This design was run with modified .lib files in place of the original ASAP7 PDK's. Gate delays, capacitances and power were changed (see the excerpt below), so these are not the results of the original ASAP7. The PDK's .lef, .gds and wire RC files are unchanged.

[src/rtl/cpu_pkg.sv]
// Shared datapath constants and the MDR transaction state type.
package cpu_pkg;

  localparam int DATA_W      = 32;
  localparam int ADDR_W      = 9;
  localparam int TIMEOUT_CYC = 16;

  typedef enum logic [1:0] {
    IDLE    = 2'd0,
    RD_WAIT = 2'd1,
    WR_WAIT = 2'd2
  } mdr_state_t;

endpackage

[src/rtl/mdr_mem_unit_fsm.sv]
// Memory handshake sequencer for the MDR: state, registered request outputs and,
// when MDR_TIMEOUT_EN is defined, a wait-cycle counter that aborts stalled requests.
module mdr_mem_fsm
  import cpu_pkg::*;
#(
  parameter int DATA_W      = cpu_pkg::DATA_W,
  parameter int ADDR_W      = cpu_pkg::ADDR_W,
  parameter int TIMEOUT_CYC = cpu_pkg::TIMEOUT_CYC
) (
  input  logic              clk,
  input  logic              clr,
  input  logic              rd_start,
  input  logic              wr_start,
  input  logic              mem_ack,
  input  logic [ADDR_W-1:0] addr_in,
  input  logic [DATA_W-1:0] mdr_q,
  output logic              mem_req,
  output logic              mem_we,
  output logic [ADDR_W-1:0] mem_addr,
  output logic [DATA_W-1:0] mem_wdata,
  output logic              busy,
  output logic              mdr_done,
  output logic              mem_err,
  output logic              rd_load
);

  mdr_state_t        state_q, state_nxt;
  logic              req_nxt, we_nxt, done_nxt, busy_nxt;
  logic [ADDR_W-1:0] addr_nxt;
  logic [DATA_W-1:0] wdata_nxt;

`ifdef MDR_TIMEOUT_EN
  localparam int CNT_W = (TIMEOUT_CYC > 1) ? $clog2(TIMEOUT_CYC) : 1;
  localparam logic [CNT_W-1:0] CNT_LAST = CNT_W'(TIMEOUT_CYC - 1);

  logic [CNT_W-1:0] cnt_q, cnt_nxt;
  logic             err_q, err_nxt;
`else
  localparam int unused_timeout_cyc = TIMEOUT_CYC;
`endif

  // MDR capture happens on the same edge that retires a read.
  assign rd_load = (state_q == RD_WAIT) && mem_ack;

  always_comb begin
    state_nxt = state_q;
    req_nxt   = mem_req;
    we_nxt    = mem_we;
    addr_nxt  = mem_addr;
    wdata_nxt = mem_wdata;
    done_nxt  = 1'b0;
`ifdef MDR_TIMEOUT_EN
    cnt_nxt   = cnt_q;
    err_nxt   = 1'b0;
`endif
    case (state_q)
      IDLE: begin
        // Write has priority over a simultaneous read request.
        if (wr_start) begin
          addr_nxt  = addr_in;
          wdata_nxt = mdr_q;
          req_nxt   = 1'b1;
          we_nxt    = 1'b1;
          state_nxt = WR_WAIT;
`ifdef MDR_TIMEOUT_EN
          cnt_nxt   = '0;
`endif
        end else if (rd_start) begin
          addr_nxt  = addr_in;
          req_nxt   = 1'b1;
          we_nxt    = 1'b0;
          state_nxt = RD_WAIT;
`ifdef MDR_TIMEOUT_EN
          cnt_nxt   = '0;
`endif
        end
      end
      RD_WAIT, WR_WAIT: begin
        if (mem_ack) begin
          req_nxt   = 1'b0;
          done_nxt  = 1'b1;
          state_nxt = IDLE;
`ifdef MDR_TIMEOUT_EN
        end else if (cnt_q == CNT_LAST) begin
          req_nxt   = 1'b0;
          err_nxt   = 1'b1;
          state_nxt = IDLE;
        end else begin
          cnt_nxt   = cnt_q + CNT_W'(1);
`endif
        end
      end
      default: begin
        req_nxt   = 1'b0;
        state_nxt = IDLE;
      end
    endcase
    busy_nxt = (state_nxt != IDLE);
  end

  always_ff @(posedge clk or negedge clr) begin
    if (!clr) begin
      state_q   <= IDLE;
      mem_req   <= 1'b0;
      mem_we    <= 1'b0;
      mem_addr  <= '0;
      mem_wdata <= '0;
      busy      <= 1'b0;
      mdr_done  <= 1'b0;
    end else begin
      state_q   <= state_nxt;
      mem_req   <= req_nxt;
      mem_we    <= we_nxt;
      mem_addr  <= addr_nxt;
      mem_wdata <= wdata_nxt;
      busy      <= busy_nxt;
      mdr_done  <= done_nxt;
    end
  end

`ifdef MDR_TIMEOUT_EN
  always_ff @(posedge clk or negedge clr) begin
    if (!clr) begin
      cnt_q <= '0;
      err_q <= 1'b0;
    end else begin
      cnt_q <= cnt_nxt;
      err_q <= err_nxt;
    end
  end

  assign mem_err = err_q;
`else
  assign mem_err = 1'b0;
`endif

endmodule

[src/rtl/mdr_mem_unit.sv]
// Memory Data Register with bus/memory source mux and memory read/write handshake.
// Optional request timeout is enabled by defining MDR_TIMEOUT_EN.
module mdr_mem_unit
  import cpu_pkg::*;
#(
  parameter int DATA_W      = cpu_pkg::DATA_W,
  parameter int ADDR_W      = cpu_pkg::ADDR_W,
  parameter int TIMEOUT_CYC = cpu_pkg::TIMEOUT_CYC
) (
  input  logic              clk,
  input  logic              clr,
  input  logic [DATA_W-1:0] BusMuxOut,
  input  logic              MDRin,
  input  logic [DATA_W-1:0] mar_q,
  input  logic              rd_start,
  input  logic              wr_start,
  input  logic [DATA_W-1:0] mem_rdata,
  input  logic              mem_ack,
  output logic              mem_req,
  output logic              mem_we,
  output logic [ADDR_W-1:0] mem_addr,
  output logic [DATA_W-1:0] mem_wdata,
  output logic [DATA_W-1:0] BusMuxIn_MDR,
  output logic              mdr_busy,
  output logic              mdr_done,
  output logic              mem_err
);

  logic [DATA_W-1:0] mdr_q;
  logic              busy;
  logic              rd_load;
  logic              unused_mar_hi;

  // Only the word-address bits of the MAR reach memory.
  assign unused_mar_hi = ^mar_q[DATA_W-1:ADDR_W];

  mdr_mem_fsm #(
    .DATA_W      (DATA_W),
    .ADDR_W      (ADDR_W),
    .TIMEOUT_CYC (TIMEOUT_CYC)
  ) u_fsm (
    .clk       (clk),
    .clr       (clr),
    .rd_start  (rd_start),
    .wr_start  (wr_start),
    .mem_ack   (mem_ack),
    .addr_in   (mar_q[ADDR_W-1:0]),
    .mdr_q     (mdr_q),
    .mem_req   (mem_req),
    .mem_we    (mem_we),
    .mem_addr  (mem_addr),
    .mem_wdata (mem_wdata),
    .busy      (busy),
    .mdr_done  (mdr_done),
    .mem_err   (mem_err),
    .rd_load   (rd_load)
  );

  // Bus loads are only honoured in IDLE; read data lands only while busy.
  always_ff @(posedge clk or negedge clr) begin
    if (!clr) begin
      mdr_q <= '0;
    end else if (!busy && MDRin) begin
      mdr_q <= BusMuxOut;
    end else if (rd_load) begin
      mdr_q <= mem_rdata;
    end
  end

  assign BusMuxIn_MDR = mdr_q;
  assign mdr_busy     = busy;

endmodule

[config.mk]
export PLATFORM = asap7
export DESIGN_NAME = mdr_mem_unit
export DESIGN_NICKNAME = d
export VERILOG_FILES = /design/src/rtl/cpu_pkg.sv /design/src/rtl/mdr_mem_unit_fsm.sv /design/src/rtl/mdr_mem_unit.sv
export SDC_FILE = /design/constraint.sdc
export NUM_CORES = 1
export LEC_CHECK = 0
export BUFFER_PORTS_ARGS = -buffer_cell BUFx2_ASAP7_75t_R
export CORE_MARGIN = 1
export CORE_UTILIZATION = 45
export CORNER = TC
export CTS_CLUSTER_DIAMETER = 10
export CTS_CLUSTER_SIZE = 28
export DETAILED_ROUTE_END_ITERATION = 16
export PLACE_DENSITY_LB_ADDON = 0.25
export REMOVE_ABC_BUFFERS = 1
export SLEW_MARGIN = 20
export SYNTH_ARGS = -nofsm -noshare
export SYNTH_HDL_FRONTEND = slang
export SYNTH_HIERARCHICAL = 1
export SYNTH_MINIMUM_KEEP_SIZE = 0
export SYNTH_SLANG_ARGS = --single-unit
export TC_NLDM_LIB_FILES = /design/modified/asap7sc7p5t_AO_RVT_TT_nldm_211120.lib /design/modified/asap7sc7p5t_INVBUF_RVT_TT_nldm_220122.lib /design/modified/asap7sc7p5t_OA_RVT_TT_nldm_211120.lib /design/modified/asap7sc7p5t_SIMPLE_RVT_TT_nldm_211120.lib /design/modified/asap7sc7p5t_SEQ_RVT_TT_nldm_220123.lib
[constraint.sdc]
# times in ps, capacitances in fF
create_clock -name clk -period 610 [get_ports clk]
set_input_delay 30.5 -clock clk [delete_from_list [all_inputs] [get_ports clk]]
set_output_delay 30.5 -clock clk [all_outputs]
set_load 3 [all_outputs]
[asap7_excerpts/config.mk]
# Some lines of asap7/config.mk
# The design's config.mk overrides what is set with ?=.
export DONT_USE_CELLS          = *x1p*_ASAP7* *xp*_ASAP7*
export DONT_USE_CELLS          += SDF* ICG*
export PLACE_DENSITY ?= 0.60
export MIN_ROUTING_LAYER       ?= M2
export MIN_CLK_ROUTING_LAYER   ?= M4
export MAX_ROUTING_LAYER       ?= M7
[asap7_excerpts/tech.lef]
# Some lines of asap7/lef/asap7_tech_1x_201209.lef
LAYER M1
  TYPE ROUTING ;
  DIRECTION VERTICAL ;
  PITCH 0.036 ;
  WIDTH 0.018 ;
END M1
LAYER M2
  TYPE ROUTING ;
  DIRECTION HORIZONTAL ;
  WIDTH 0.018 ;
  PITCH 0.045 0.036 ;
END M2
LAYER M3
  TYPE ROUTING ;
  DIRECTION VERTICAL ;
  PITCH 0.036 ;
  WIDTH 0.018 ;
END M3
LAYER M4
  TYPE ROUTING ;
  DIRECTION HORIZONTAL ;
  PITCH 0.048 ;
  WIDTH 0.024 ;
END M4
LAYER M5
  TYPE ROUTING ;
  DIRECTION VERTICAL ;
  PITCH 0.048 ;
  WIDTH 0.024 ;
END M5
LAYER M6
  TYPE ROUTING ;
  DIRECTION HORIZONTAL ;
  PITCH 0.064 ;
  WIDTH 0.032 ;
END M6
LAYER M7
  TYPE ROUTING ;
  DIRECTION VERTICAL ;
  PITCH 0.064 ;
  WIDTH 0.032 ;
  TYPE ROUTING ;
  DIRECTION VERTICAL ;
END M7
# Some lines of asap7/lef/asap7sc7p5t_28_R_1x_220121a.lef
SITE asap7sc7p5t
  CLASS CORE ;
  SIZE 0.054 BY 0.270 ;
END asap7sc7p5t
[asap7_excerpts/setRC.tcl]
# Some lines of asap7/setRC.tcl
# kohm/um and fF/um, for estimates until the routed wires are extracted.
set_layer_rc -layer M2 -resistance 4.62311E-02 -capacitance 1.84542E-01
set_layer_rc -layer M3 -resistance 3.63251E-02 -capacitance 1.53955E-01
set_layer_rc -layer M4 -resistance 2.03083E-02 -capacitance 1.89434E-01
set_layer_rc -layer M5 -resistance 1.93005E-02 -capacitance 1.71593E-01
set_layer_rc -layer M6 -resistance 1.18619E-02 -capacitance 1.76146E-01
set_layer_rc -layer M7 -resistance 1.25311E-02 -capacitance 1.47030E-01
set_wire_rc -signal -resistance 3.23151E-02 -capacitance 1.73323E-01
set_wire_rc -clock -resistance 5.13971E-02 -capacitance 1.44549E-01
[asap7_excerpts/modified/cells.lib]
/* Modified .lib (not the original ASAP7 values) */
/* Excerpt of the modified library that the flow read. Cells: for some kinds of gate, the type with
   the most instances after synthesis. Some cells of the worst setup path after synthesis are
   included. Delay tables are given for some arcs of that path, cut to the rows and columns near its
   slews and loads. Where several tables fit an arc's edges, the slowest sets its delay; tables that
   set no delay on this path are left out. The other tables are samples, cut to their first index
   points. Units and nominal conditions, the same in each file, are given once. Other cells,
   attributes and tables are omitted. */
/* /design/modified/asap7sc7p5t_AO_RVT_TT_nldm_211120.lib (modified) */
library (asap7sc7p5t_AO_RVT_TT_nldm_211120) {
  delay_model : table_lookup;
  capacitive_load_unit (1,ff);
  leakage_power_unit : "1pW";
  time_unit : "1ps";
  voltage_unit : "1V";
  input_threshold_pct_fall : 50;
  input_threshold_pct_rise : 50;
  nom_voltage : 0.7;
  output_threshold_pct_fall : 50;
  output_threshold_pct_rise : 50;
  slew_lower_threshold_pct_fall : 10;
  slew_lower_threshold_pct_rise : 10;
  slew_upper_threshold_pct_fall : 90;
  slew_upper_threshold_pct_rise : 90;
  lu_table_template (delay_template_7x7_x1) {
    variable_1 : input_net_transition;
    variable_2 : total_output_net_capacitance;
  }
  cell (AO21x1_ASAP7_75t_R) {
    area : 0.08748;
    leakage_power () {
      value : 158.946;
    }
    pin (Y) {
      direction : output;
      function : "(A1 * A2) + (B)";
      max_capacitance : 46.08;
    }
    pin (A1) {
      direction : input;
      capacitance : 0.67835;
      rise_capacitance : 0.67835;
      fall_capacitance : 0.667924;
    }
    pin (A2) {
      direction : input;
      capacitance : 0.695424;
      rise_capacitance : 0.695424;
      fall_capacitance : 0.694924;
    }
    pin (B) {
      direction : input;
      capacitance : 0.696299;
      rise_capacitance : 0.688702;
      fall_capacitance : 0.696299;
    }
  }
  cell (AO221x1_ASAP7_75t_R) {
    area : 0.1458;
    pin (Y) {
      direction : output;
      function : "(A1 * A2) + (B1 * B2) + (C)";
      max_capacitance : 46.08;
      timing () {
        related_pin : "B2";
        timing_sense : positive_unate;
        timing_type : combinational;
        when : "(A1 * !A2 * B1 * !C)";
        cell_rise (delay_template_7x7_x1) {
          index_1 ("20, 40, 80");
          index_2 ("0.72, 1.44, 2.88");
          values ( \
            "36.2187, 41.3666, 50.2981", \
            "41.6393, 46.9044, 55.9141", \
            "49.9342, 55.3653, 64.5765" \
          );
        }
      }
    }
    pin (A1) {
      direction : input;
      capacitance : 0.57573;
      rise_capacitance : 0.567204;
      fall_capacitance : 0.57573;
    }
    pin (A2) {
      direction : input;
      capacitance : 0.533879;
      rise_capacitance : 0.531178;
      fall_capacitance : 0.533879;
    }
    pin (B1) {
      direction : input;
      capacitance : 0.63176;
      rise_capacitance : 0.631527;
      fall_capacitance : 0.63176;
    }
    pin (B2) {
      direction : input;
      capacitance : 0.591644;
      rise_capacitance : 0.591644;
      fall_capacitance : 0.584874;
    }
    pin (C) {
      direction : input;
      capacitance : 0.587623;
      rise_capacitance : 0.579807;
      fall_capacitance : 0.587623;
    }
  }
}
/* /design/modified/asap7sc7p5t_INVBUF_RVT_TT_nldm_220122.lib (modified) */
library (asap7sc7p5t_INVBUF_RVT_TT_nldm_211120) {
  lu_table_template (delay_template_7x7_x1) {
    variable_1 : input_net_transition;
    variable_2 : total_output_net_capacitance;
  }
  power_lut_template (power_template_7x7_x1) {
    variable_1 : input_transition_time;
    variable_2 : total_output_net_capacitance;
  }
  cell (BUFx12f_ASAP7_75t_R) {
    area : 0.26244;
    pin (Y) {
      direction : output;
      function : "A";
      max_capacitance : 368.64;
      timing () {
        related_pin : "A";
        timing_sense : positive_unate;
        timing_type : combinational;
        cell_rise (delay_template_7x7_x1) {
          index_1 ("40, 80");
          index_2 ("11.52, 23.04");
          values ( \
            "29.3645, 34.2361", \
            "36.5736, 41.4819" \
          );
        }
      }
    }
    pin (A) {
      direction : input;
      capacitance : 3.04574;
      rise_capacitance : 3.04574;
      fall_capacitance : 3.04383;
    }
  }
  cell (BUFx3_ASAP7_75t_R) {
    area : 0.08748;
    leakage_power () {
      value : 411.318;
    }
    pin (Y) {
      direction : output;
      function : "A";
      max_capacitance : 92.16;
    }
    pin (A) {
      direction : input;
      capacitance : 0.818467;
      rise_capacitance : 0.818467;
      fall_capacitance : 0.818436;
    }
  }
  cell (BUFx6f_ASAP7_75t_R) {
    area : 0.1458;
    pin (Y) {
      direction : output;
      function : "A";
      max_capacitance : 184.32;
      timing () {
        related_pin : "A";
        timing_sense : positive_unate;
        timing_type : combinational;
        cell_fall (delay_template_7x7_x1) {
          index_1 ("20, 40, 80");
          index_2 ("2.88, 5.76, 11.52");
          values ( \
            "22.536, 24.8876, 28.8815", \
            "28.9101, 31.3784, 35.5111", \
            "37.7132, 40.4001, 44.7052" \
          );
        }
      }
    }
    pin (A) {
      direction : input;
      capacitance : 1.56373;
      rise_capacitance : 1.5622;
      fall_capacitance : 1.56373;
    }
  }
  cell (INVx1_ASAP7_75t_R) {
    area : 0.04374;
    leakage_power () {
      value : 114.084;
    }
    pin (Y) {
      direction : output;
      function : "!A";
      max_capacitance : 46.08;
      timing () {
        related_pin : "A";
        timing_sense : negative_unate;
        timing_type : combinational;
        cell_rise (delay_template_7x7_x1) {
          index_1 ("10, 20");
          index_2 ("0.72, 1.44");
          values ( \
            "12.5271, 16.7269", \
            "16.6942, 21.9868" \
          );
        }
      }
      internal_power () {
        related_pin : "A";
        rise_power (power_template_7x7_x1) {
          index_1 ("5, 10, 20");
          index_2 ("0.72, 1.44, 2.88");
          values ( \
            "0.121576, 0.124757, 0.126906", \
            "0.116237, 0.119238, 0.120157", \
            "0.114365, 0.116262, 0.120033" \
          );
        }
      }
    }
    pin (A) {
      direction : input;
      capacitance : 0.818305;
      rise_capacitance : 0.818305;
      fall_capacitance : 0.817934;
    }
  }
}
/* /design/modified/asap7sc7p5t_OA_RVT_TT_nldm_211120.lib (modified) */
library (asap7sc7p5t_OA_RVT_TT_nldm_211120) {
  lu_table_template (delay_template_7x7_x1) {
    variable_1 : input_net_transition;
    variable_2 : total_output_net_capacitance;
  }
  power_lut_template (power_template_7x7_x1) {
    variable_1 : input_transition_time;
    variable_2 : total_output_net_capacitance;
  }
  cell (OA21x2_ASAP7_75t_R) {
    area : 0.10206;
    leakage_power () {
      value : 412.547;
    }
    pin (Y) {
      direction : output;
      function : "(A1 * B) + (A2 * B)";
      max_capacitance : 92.16;
      timing () {
        related_pin : "B";
        timing_sense : positive_unate;
        timing_type : combinational;
        when : "(A1 * !A2)";
        cell_rise (delay_template_7x7_x1) {
          index_1 ("10, 20");
          index_2 ("1.44, 2.88");
          values ( \
            "24.0908, 27.9506", \
            "26.494, 30.3476" \
          );
        }
      }
      internal_power () {
        related_pin : "B";
        when : "(!A1 * A2)";
        rise_power (power_template_7x7_x1) {
          index_1 ("5, 10");
          index_2 ("1.44, 2.88, 5.76");
          values ( \
            "0.193944, 0.203316, 0.212825", \
            "0.189809, 0.198899, 0.208651" \
          );
        }
      }
    }
    pin (A1) {
      direction : input;
      capacitance : 0.510309;
      rise_capacitance : 0.503373;
      fall_capacitance : 0.510309;
    }
    pin (A2) {
      direction : input;
      capacitance : 0.5381;
      rise_capacitance : 0.53721;
      fall_capacitance : 0.5381;
    }
    pin (B) {
      direction : input;
      capacitance : 0.526842;
      rise_capacitance : 0.526842;
      fall_capacitance : 0.519902;
    }
  }
}
/* /design/modified/asap7sc7p5t_SIMPLE_RVT_TT_nldm_211120.lib (modified) */
library (asap7sc7p5t_SIMPLE_RVT_TT_nldm_211120) {
  lu_table_template (delay_template_7x7_x1) {
    variable_1 : input_net_transition;
    variable_2 : total_output_net_capacitance;
  }
  cell (AND2x2_ASAP7_75t_R) {
    area : 0.08748;
    leakage_power () {
      value : 170.756;
    }
    pin (Y) {
      direction : output;
      function : "(A * B)";
      max_capacitance : 92.16;
    }
    pin (A) {
      direction : input;
      capacitance : 0.497826;
      rise_capacitance : 0.497826;
      fall_capacitance : 0.484206;
    }
    pin (B) {
      direction : input;
      capacitance : 0.542112;
      rise_capacitance : 0.541806;
      fall_capacitance : 0.542112;
    }
  }
  cell (AND3x1_ASAP7_75t_R) {
    area : 0.08748;
    pin (Y) {
      direction : output;
      function : "(A * B * C)";
      max_capacitance : 46.08;
      timing () {
        related_pin : "B";
        timing_sense : positive_unate;
        timing_type : combinational;
        cell_rise (delay_template_7x7_x1) {
          index_1 ("20, 40, 80");
          index_2 ("1.44, 2.88, 5.76");
          values ( \
            "40.9083, 49.6714, 65.7393", \
            "46.3772, 55.2739, 71.4384", \
            "54.3508, 63.4145, 79.8222" \
          );
        }
      }
    }
    pin (A) {
      direction : input;
      capacitance : 0.607448;
      rise_capacitance : 0.606775;
      fall_capacitance : 0.607448;
    }
    pin (B) {
      direction : input;
      capacitance : 0.569605;
      rise_capacitance : 0.569605;
      fall_capacitance : 0.557334;
    }
    pin (C) {
      direction : input;
      capacitance : 0.568859;
      rise_capacitance : 0.568859;
      fall_capacitance : 0.555455;
    }
  }
  cell (MAJx2_ASAP7_75t_R) {
    area : 0.13122;
    leakage_power () {
      value : 373.618;
    }
    pin (Y) {
      direction : output;
      function : "(A * B) + (A * C) + (B * C)";
      max_capacitance : 92.16;
      timing () {
        related_pin : "A";
        timing_sense : positive_unate;
        timing_type : combinational;
        cell_rise (delay_template_7x7_x1) {
          index_1 ("5, 10");
          index_2 ("1.44, 2.88");
          values ( \
            "21.8065, 25.676", \
            "23.2909, 27.1527" \
          );
        }
      }
    }
    pin (A) {
      direction : input;
      capacitance : 0.567737;
      rise_capacitance : 0.567391;
      fall_capacitance : 0.567737;
    }
    pin (B) {
      direction : input;
      capacitance : 1.07132;
      rise_capacitance : 1.06283;
      fall_capacitance : 1.07132;
    }
    pin (C) {
      direction : input;
      capacitance : 0.91106;
      rise_capacitance : 0.91106;
      fall_capacitance : 0.910269;
    }
  }
  cell (NAND2x1_ASAP7_75t_R) {
    area : 0.08748;
    leakage_power () {
      value : 187.945;
    }
    pin (Y) {
      direction : output;
      function : "(!A) + (!B)";
      max_capacitance : 46.08;
      timing () {
        related_pin : "A";
        timing_sense : negative_unate;
        timing_type : combinational;
        cell_rise (delay_template_7x7_x1) {
          index_1 ("5, 10, 20");
          index_2 ("0.72, 1.44");
          values ( \
            "16.1883, 20.8124", \
            "18.8643, 23.6402", \
            "24.5711, 29.257" \
          );
        }
      }
    }
    pin (A) {
      direction : input;
      capacitance : 1.03969;
      rise_capacitance : 1.03969;
      fall_capacitance : 1.00167;
    }
    pin (B) {
      direction : input;
      capacitance : 1.03985;
      rise_capacitance : 1.03829;
      fall_capacitance : 1.03985;
    }
  }
  cell (NOR2x1_ASAP7_75t_R) {
    area : 0.08748;
    leakage_power () {
      value : 109.144;
    }
    pin (Y) {
      direction : output;
      function : "(!A * !B)";
      max_capacitance : 46.08;
      timing () {
        related_pin : "A";
        timing_sense : negative_unate;
        timing_type : combinational;
        cell_rise (delay_template_7x7_x1) {
          index_1 ("5, 10");
          index_2 ("0.72, 1.44, 2.88");
          values ( \
            "9.49606, 12.3667, 18.0219", \
            "11.0345, 13.9278, 19.6124" \
          );
        }
      }
    }
    pin (A) {
      direction : input;
      capacitance : 1.22166;
      rise_capacitance : 1.17577;
      fall_capacitance : 1.22166;
    }
    pin (B) {
      direction : input;
      capacitance : 1.24096;
      rise_capacitance : 1.24096;
      fall_capacitance : 1.23795;
    }
  }
  cell (OR2x2_ASAP7_75t_R) {
    area : 0.08748;
    leakage_power () {
      value : 232.788;
    }
    pin (Y) {
      direction : output;
      function : "(A) + (B)";
      max_capacitance : 92.16;
      timing () {
        related_pin : "A";
        timing_sense : positive_unate;
        timing_type : combinational;
        cell_rise (delay_template_7x7_x1) {
          index_1 ("5, 10, 20");
          index_2 ("1.44, 2.88");
          values ( \
            "25.7923, 30.4954", \
            "28.2516, 32.9769", \
            "32.9458, 37.6101" \
          );
        }
      }
    }
    pin (A) {
      direction : input;
      capacitance : 0.456045;
      rise_capacitance : 0.445912;
      fall_capacitance : 0.456045;
    }
    pin (B) {
      direction : input;
      capacitance : 0.468688;
      rise_capacitance : 0.468688;
      fall_capacitance : 0.467603;
    }
  }
  cell (TIEHIx1_ASAP7_75t_R) {
    area : 0.04374;
    leakage_power () {
      value : 1.81504;
    }
    pin (H) {
      direction : output;
      function : "1";
    }
  }
  cell (XOR2x2_ASAP7_75t_R) {
    area : 0.16038;
    leakage_power () {
      value : 397.23;
    }
    pin (Y) {
      direction : output;
      function : "(A * !B) + (!A * B)";
      max_capacitance : 92.16;
      timing () {
        related_pin : "A";
        timing_sense : positive_unate;
        timing_type : combinational;
        when : "!B";
        cell_rise (delay_template_7x7_x1) {
          index_1 ("5, 10");
          index_2 ("1.44, 2.88, 5.76");
          values ( \
            "27.3248, 31.959, 39.9012", \
            "28.7558, 33.3868, 41.3288" \
          );
        }
      }
    }
    pin (A) {
      direction : input;
      capacitance : 0.966879;
      rise_capacitance : 0.881104;
      fall_capacitance : 0.966879;
    }
    pin (B) {
      direction : input;
      capacitance : 1.02063;
      rise_capacitance : 1.02063;
      fall_capacitance : 1.01255;
    }
  }
}
/* /design/modified/asap7sc7p5t_SEQ_RVT_TT_nldm_220123.lib (modified) */
library (asap7sc7p5t_SEQ_RVT_TT_nldm_220123) {
  lu_table_template (delay_template_7x7) {
    variable_1 : input_net_transition;
    variable_2 : total_output_net_capacitance;
  }
  power_lut_template (passive_power_template_7x1) {
    variable_1 : input_transition_time;
  }
  cell (DFFASRHQNx1_ASAP7_75t_R) {
    area : 0.37908;
    leakage_power () {
      value : 366.465;
    }
    pin (QN) {
      direction : output;
      function : "IQN";
      max_capacitance : 46.08;
      timing () {
        related_pin : "CLK";
        timing_sense : non_unate;
        timing_type : rising_edge;
        cell_fall (delay_template_7x7) {
          index_1 ("5, 10");
          index_2 ("1.44, 2.88, 5.76");
          values ( \
            "55.2263, 63.8553, 76.613", \
            "56.865, 65.4981, 78.2558" \
          );
        }
      }
    }
    pin (CLK) {
      direction : input;
      capacitance : 0.430496;
      rise_capacitance : 0.430496;
      fall_capacitance : 0.428819;
      internal_power () {
        when : "(!D * !RESETN * !SETN * !QN)";
        rise_power (passive_power_template_7x1) {
          index_1 ("5, 10");
          values ( \
            "0.18157, 0.179593" \
          );
        }
      }
    }
    pin (D) {
      direction : input;
      capacitance : 0.522361;
      rise_capacitance : 0.522361;
      fall_capacitance : 0.519642;
    }
    pin (RESETN) {
      direction : input;
      capacitance : 0.688005;
      rise_capacitance : 0.688005;
      fall_capacitance : 0.685711;
    }
    pin (SETN) {
      direction : input;
      capacitance : 1.00389;
      rise_capacitance : 1.00183;
      fall_capacitance : 1.00389;
    }
    ff (IQN,IQNN) {
      clear : "!SETN";
      clocked_on : "CLK";
      next_state : "!D";
      preset : "!RESETN";
    }
  }
}
(results with the modified .lib)
After elaboration in Yosys (flattened, before gate mapping)
Index checks and enable logic that the tools add are counted.
Word-level totals
  register bits: 79
  bits of input ports: 102
  word-level logic and storage cells: 39
Cells by class
  equal/unequal tests: 4
  multiplexer cells: 16
  reductions and logical operators: 11
Operators with widths (count)
  $mux 32: 2
  $mux 9: 2
  $mux 1: 7
  $mux 2: 3
  $reduce_and 2->1: 3
  $reduce_bool 2->1: 3
  $pmux 2 s2: 1
  $ne 3x3->1 const B: 1
  $eq 2x1->1 const B: 1
  $eq 2x2->1 const B: 1
  $logic_and 1x1->1: 2
  $logic_not 2->1: 1
  $ne 2x2->1 const B: 1
  $pmux 1 s2: 1
  $reduce_or 2->1: 1
  $logic_not 1->1: 1

Logic depth before layout (Yosys ltp)
  word-level depth: 4
  depth in mapped cells: 8
  depth with buffers taken out: 5

Modules after synthesis
The synthesis kept the hierarchy.
Modules (own cells, without submodules)
  mdr_mem_fsm: times used 1, cells an instance 211, area each 30.647 um^2, sequential area each 17.817 um^2
  mdr_mem_unit: times used 1, cells an instance 179, area each 26.536 um^2, sequential area each 12.131 um^2

Worst setup path after synthesis
No wires, ideal clock.
  kind: reg-to-reg
  start: register u_fsm.state_q[0]
  end: register mdr_q[27] (netlist: BusMuxIn_MDR[27])
  setup time: 18.0 ps
  arrival time: 280.9 ps
  data required time: 592.0 ps
  slack: 311.1 ps
  cell stages (with the launch flop): 8
  clock period less this slack: 298.9 ps
  cells stage by stage: DFFASRHQNx1 -> BUFx6f -> INVx1 -> AND3x1 -> BUFx12f -> BUFx3 -> AO221x1 -> OA21x2
On the way
  longest elaborated chain between the ends: 3
RTL lines
  start: declaration: line mdr_mem_unit_fsm.sv:27  | mdr_state_t state_q, state_nxt;
  start signal: assignment: line mdr_mem_unit_fsm.sv:111  | state_q <= state_nxt;
  $eq 2x1->1: line mdr_mem_unit_fsm.sv:43  | assign rd_load = (state_q == RD_WAIT) && mem_ack;
  $logic_and 1x1->1: line mdr_mem_unit_fsm.sv:43
  via rd_load: line mdr_mem_unit.sv:31  | logic rd_load;
  $reduce_bool 2->1 (no line)
  end signal: assignment: line mdr_mem_unit.sv:64  | mdr_q <= BusMuxOut;
  end signal: assignment: line mdr_mem_unit.sv:66  | mdr_q <= mem_rdata;
  end: declaration: line mdr_mem_unit.sv:29  | logic [DATA_W-1:0] mdr_q;
The timed path passes the listed nets, and every way through them passes these cells.
A chain may end at the register's enable or synchronous reset.

Final worst setup path
  start: register u_fsm.state_q[0]
  end: register mdr_q[22] (netlist: BusMuxIn_MDR[22])
Same word-level chain as after synthesis.

Cells and area after synthesis, for the excerpt's cell types
Instances and area
  INVx1: count 82, area of all instances 3.587 um^2
  DFFASRHQNx1: count 79, area of all instances 29.947 um^2
  NOR2x1: count 41, area of all instances 3.587 um^2
  AO21x1: count 39, area of all instances 3.412 um^2
  OA21x2: count 36, area of all instances 3.674 um^2
  AO221x1: count 32, area of all instances 4.666 um^2
  AND2x2: count 31, area of all instances 2.712 um^2
  BUFx3: count 11, area of all instances 0.962 um^2
  AND3x1: count 5, area of all instances 0.437 um^2
  BUFx12f: count 4, area of all instances 1.050 um^2
  BUFx6f: count 2, area of all instances 0.292 um^2
  NAND2x1: count 2, area of all instances 0.175 um^2
  OR2x2: count 2, area of all instances 0.175 um^2
  TIEHIx1: count 2, area of all instances 0.087 um^2
  XOR2x2: count 1, area of all instances 0.160 um^2
  MAJx2: count 1, area of all instances 0.131 um^2
  types not in the excerpt (10): count 20, area of all instances 2.129 um^2
  total: count 390, area of all instances 57.183 um^2

Cell delays on the worst setup path before layout
No wires, ideal clock.
Start of the path
  kind: reg-to-reg
  clock arrival at the launching flip-flop: 0.0 ps
Arc by arc
  DFFASRHQNx1: arc CLK->QN, transitions rise->fall, slew at the input 0.0 ps, fanout 2, load 2.51 fF, arc delay 60.0 ps
  BUFx6f: arc A->Y, transitions fall->fall, slew at the input 33.7 ps, fanout 10, load 9.18 fF, arc delay 31.8 ps
  INVx1: arc A->Y, transitions fall->rise, slew at the input 16.7 ps, fanout 2, load 1.14 fF, arc delay 18.2 ps
  AND3x1: arc B->Y, transitions rise->rise, slew at the input 21.3 ps, fanout 1, load 3.05 fF, arc delay 51.0 ps
  BUFx12f: arc A->Y, transitions rise->rise, slew at the input 44.3 ps, fanout 10, load 16.56 fF, arc delay 32.3 ps
  BUFx3: arc A->Y, transitions rise->rise, slew at the input 20.1 ps, fanout 10, load 5.92 fF, arc delay 28.8 ps
  AO221x1: arc B2->Y, transitions rise->rise, slew at the input 22.8 ps, fanout 1, load 0.53 fF, arc delay 35.6 ps
  OA21x2: arc B->Y, transitions rise->rise, slew at the input 17.1 ps, fanout 1, load 0.52 fF, arc delay 23.3 ps
At the end point
  arrival time: 280.9 ps
  data required time: 592.0 ps
  slack: 311.1 ps

(results with the modified .lib)
==> impl_metrics.tcl <==
set metrics [dict create \
    design_area_um2 78.2 \
    finalHoldViolCount 0 \
    drtAntennaViolNets 0 \
    clock-sinks 79 \
    area_growth_pct 36.8 \
    clk_latency_ps 69 \
    drc 0 \
    place.gp.congestion 0.539 \
    crit_fanout 42 \
    yosys_warnings 33 \
    synth_comb_area_leader "compound AO/OA/AOI/OAI gates" \
    path_buf_inv 2 \
    worst_slew_pin_slew_ps 211 \
    h-tree-depth 3 \
    slew_violations 0 \
    drtPass1Iterations 4 \
    synth.avg_cell_area_um2 0.147 \
    critical_path_required_ps 673 \
    fp.coreArea_um2 124 \
    die_area_um2 176 \
    grt_max_degree 44 \
    routedWlPerCell_um 1.78 \
    drt_iter0_markers 127 \
    die_y_um 13.3 \
    critPathKind "flip-flop to flip-flop" \
    drt-vias-per-instance 6.03 \
    synth_xor_area_share_pct 0.280 \
    grt_pass1_vias 4463 \
    numCtsBuffers 9 \
    end_kind "flip-flop" \
    drv_cap 0 \
    r2r_slack_ps 210 \
    skew_ps 4.26 \
    rows 41 \
    m4_length_um 161 \
    timing.slew.headroom_pct 34.2 \
    ir_worst_vdd_mv 5.01 \
    clkTransAtPathRegs_ps 22 \
    synthSimpleGateAreaFrac_pct 13.7 \
    drive_above_1_share_pct 47.2 \
    syn-cell-area_um2 57.2 \
    hp-class "primary input to flip-flop" \
    boundaryPins 180 \
    status "finished clean" \
    slowest_delay_ps 101 \
    yosys.cell_types.count 26 \
    critPathLaunchType "flip-flop" \
    dpl-instance-area_um2 71.3 \
    power_density_nw_per_um2 9360 \
    wl_m2_um 493 \
    max_clock_freq_ghz 2.50 \
    fin_crit_sh_pct 65.5 \
    vias 4622 \
    dp_hpwl_um 922 \
    cp.arrival_ps 463 \
    totalWireLength_um 1370 \
    gr-usage-all-layers_pct 9.40 \
    clockBufferDepth 2 \
    routed-wl-m3_um 646 \
    cts_resized 0 \
    syn_inst 390 \
    leakage_nw 84.5 \
    synth-adder-area-share_pct 0.229 \
    post-route-util_pct 62.9 \
    path_cells "INVx1 -> AND3x1 -> BUFx3 -> NOR2x1 -> AO221x1 -> OA21x2" \
    rsz0062_at_grt "no" \
    cts_root_buf "BUFx4" \
    critPathTopFamily "buffers and inverters" \
    yosysSeqAreaShare_pct 52.4 \
    fin_crit_ps 400 \
    ys_ff_latch 79 \
    grt_overflow 0 \
    setup_viol 0 \
    fp.dieW_um 13.3 \
    grt_pass1_wl_um 2140 \
    nets 785 \
    antenna_cells 0 \
    synth_compound_area_share_pct 21.2 \
    start_util_pct 46.0 \
    portBuffers 155 \
    cpMaxStageDelayCell "DFFASRHQNx1" \
    cts_tree "built" \
]
[worst register-to-register path: cells and delay by family (launching register included)]
family          cells  stage delay, ps
compound gates      2              71
buf+inv             2             122
flops               1             101
simple gates        2             101
[per-stage QoR]
stage | setup WS [ps] | power, W | hold slack [ps] | cells | TNS (ps)
floorplan | -56.5 | 0.000544 | 10.4 | 439 | -1133
global placement | 228 | 0.000649 | 55.2 | 679 | 0
detailed placement | 224 | 0.000655 | 55.7 | 679 | 0
CTS | 223 | 0.000733 | 0.0213 | 739 | 0
global route | 201 | 0.000765 | 0.361 | 767 | 0
finish | 210 | 0.000732 | 5.01 | 767 | 0
[Yosys cell counts]
cell / n / area share, %
AO221x1: 32 / 8.2
NAND2x1: 2 / 0.31
BUFx2: 8 / 1.0
DFFASRHQNx1: 79 / 52
BUFx6f: 2 / 0.51
AND2x2: 31 / 4.7
OA21x2: 36 / 6.4
OR2x2: 2 / 0.31
BUFx3: 11 / 1.7
INVx1: 82 / 6.3
XOR2x2: 1 / 0.28
NAND2x2: 1 / 0.25
AND3x1: 5 / 0.76
AND3x4: 1 / 0.36
AO21x1: 39 / 6.0
OAI21x1: 1 / 0.20
OA211x2: 2 / 0.41
INVx3: 1 / 0.13
BUFx4f: 3 / 0.61
NAND3x2: 1 / 0.51
MAJx2: 1 / 0.23
TIEHIx1: 2 / 0.15
TIELOx1: 1 / 0.076
NOR2x1: 41 / 6.3
OR3x1: 1 / 0.15
BUFx12f: 4 / 1.8
[state kept, by name, summed over array words and instances, names as in the netlist]
name             flops
u_fsm/mem_wdata     32
u_fsm/mem_we         1
u_fsm/busy           1
u_fsm/mem_addr       9
BusMuxIn_MDR        32
u_fsm/state_q        2
u_fsm/mem_req        1
u_fsm/mdr_done       1
[layout make-up]
cell class | count | area (um^2)
fill | 650 | 46.1
inverter | 83 | 3.66
tie | 80 | 3.50
tap | 82 | 2.39
multi-input combinational | 197 | 20.2
clock buffer | 13 | 1.34
timing repair buffer | 233 | 17.2
sequential | 79 | 29.9
[layer usage]
layer	track usage (%)	vias up	share of wire [%]
M5	4.48	0	4.9
M6	0	0	0
M1	-	1746	-
M2	20.6	2469	36
M4	4.25	82	12
M7	0	-	0
M3	17.5	325	47
[final timing paths]
| check | from | to | depth (start not counted) |
|---|---|---|---|
| max | u_fsm/state_q[0]$_DFF_PN0_ | BusMuxIn_MDR[22]$_DFFE_PN0P_ | 6 |
| min | BusMuxOut[14] | BusMuxIn_MDR[14]$_DFFE_PN0P_ | 3 |
| max reg2reg | u_fsm/state_q[0]$_DFF_PN0_ | BusMuxIn_MDR[22]$_DFFE_PN0P_ | 6 |
| min reg2reg | u_fsm/mem_we$_DFFE_PN0P_ | u_fsm/mem_we$_DFFE_PN0P_ | 1 |
| max in group asynchronous | clr | u_fsm/mem_wdata[22]$_DFFE_PN0P_ | 3 |
| min in group asynchronous | clr | u_fsm/mdr_done$_DFF_PN0_ | 2 |
[where the power goes]
group          internal, W   total, W  switching [W]
combinational     0.000193   0.000426       0.000233
sequential        0.000180   0.000233      0.0000528
clock            0.0000264  0.0000733      0.0000469
total             0.000399   0.000732       0.000333
[cell families (layout without fill, tap and decap cells)]
| family | Yosys count | in the layout |
|---|---|---|
| buf+inv | 111 | 329 |
| compound gates | 110 | 110 |
| simple gates | 85 | 85 |
| flops | 79 | 79 |
| other cells | 3 | 80 |
| fa+ha+maj | 1 | 1 |
| xor+xnor | 1 | 1 |
[cells in the final DEF, fill, tap and decap left out]
cell | netlist | routed
INVx3 | 1 | 1
BUFx4f | 3 | 2
MAJx2 | 1 | 1
AND3x1 | 5 | 5
AO221x1 | 32 | 32
INVx1 | 82 | 82
BUFx3 | 11 | 3
BUFx2 | 8 | 229
NAND2x1 | 2 | 2
NOR2x1 | 41 | 41
OAI21x1 | 1 | 1
BUFx4 | 0 | 9
OR2x2 | 2 | 2
AO21x1 | 39 | 39
TIELOx1 | 1 | 1
XOR2x2 | 1 | 1
BUFx5 | 0 | 1
NAND3x2 | 1 | 1
AND3x4 | 1 | 1
AND2x2 | 31 | 31
OA21x2 | 36 | 36
OA211x2 | 2 | 2
TIEHIx1 | 2 | 79
NAND2x2 | 1 | 1
DFFASRHQNx1 | 79 | 79
OR3x1 | 1 | 1
BUFx6f | 2 | 2
[repair_timing]
item / CTS / global route
endpoints found under the hold margin: 78 / 26
hold buffers: 47 / 26
setup buffers: 0 / 0
Note: power is estimated with default switching activity, not from simulation.
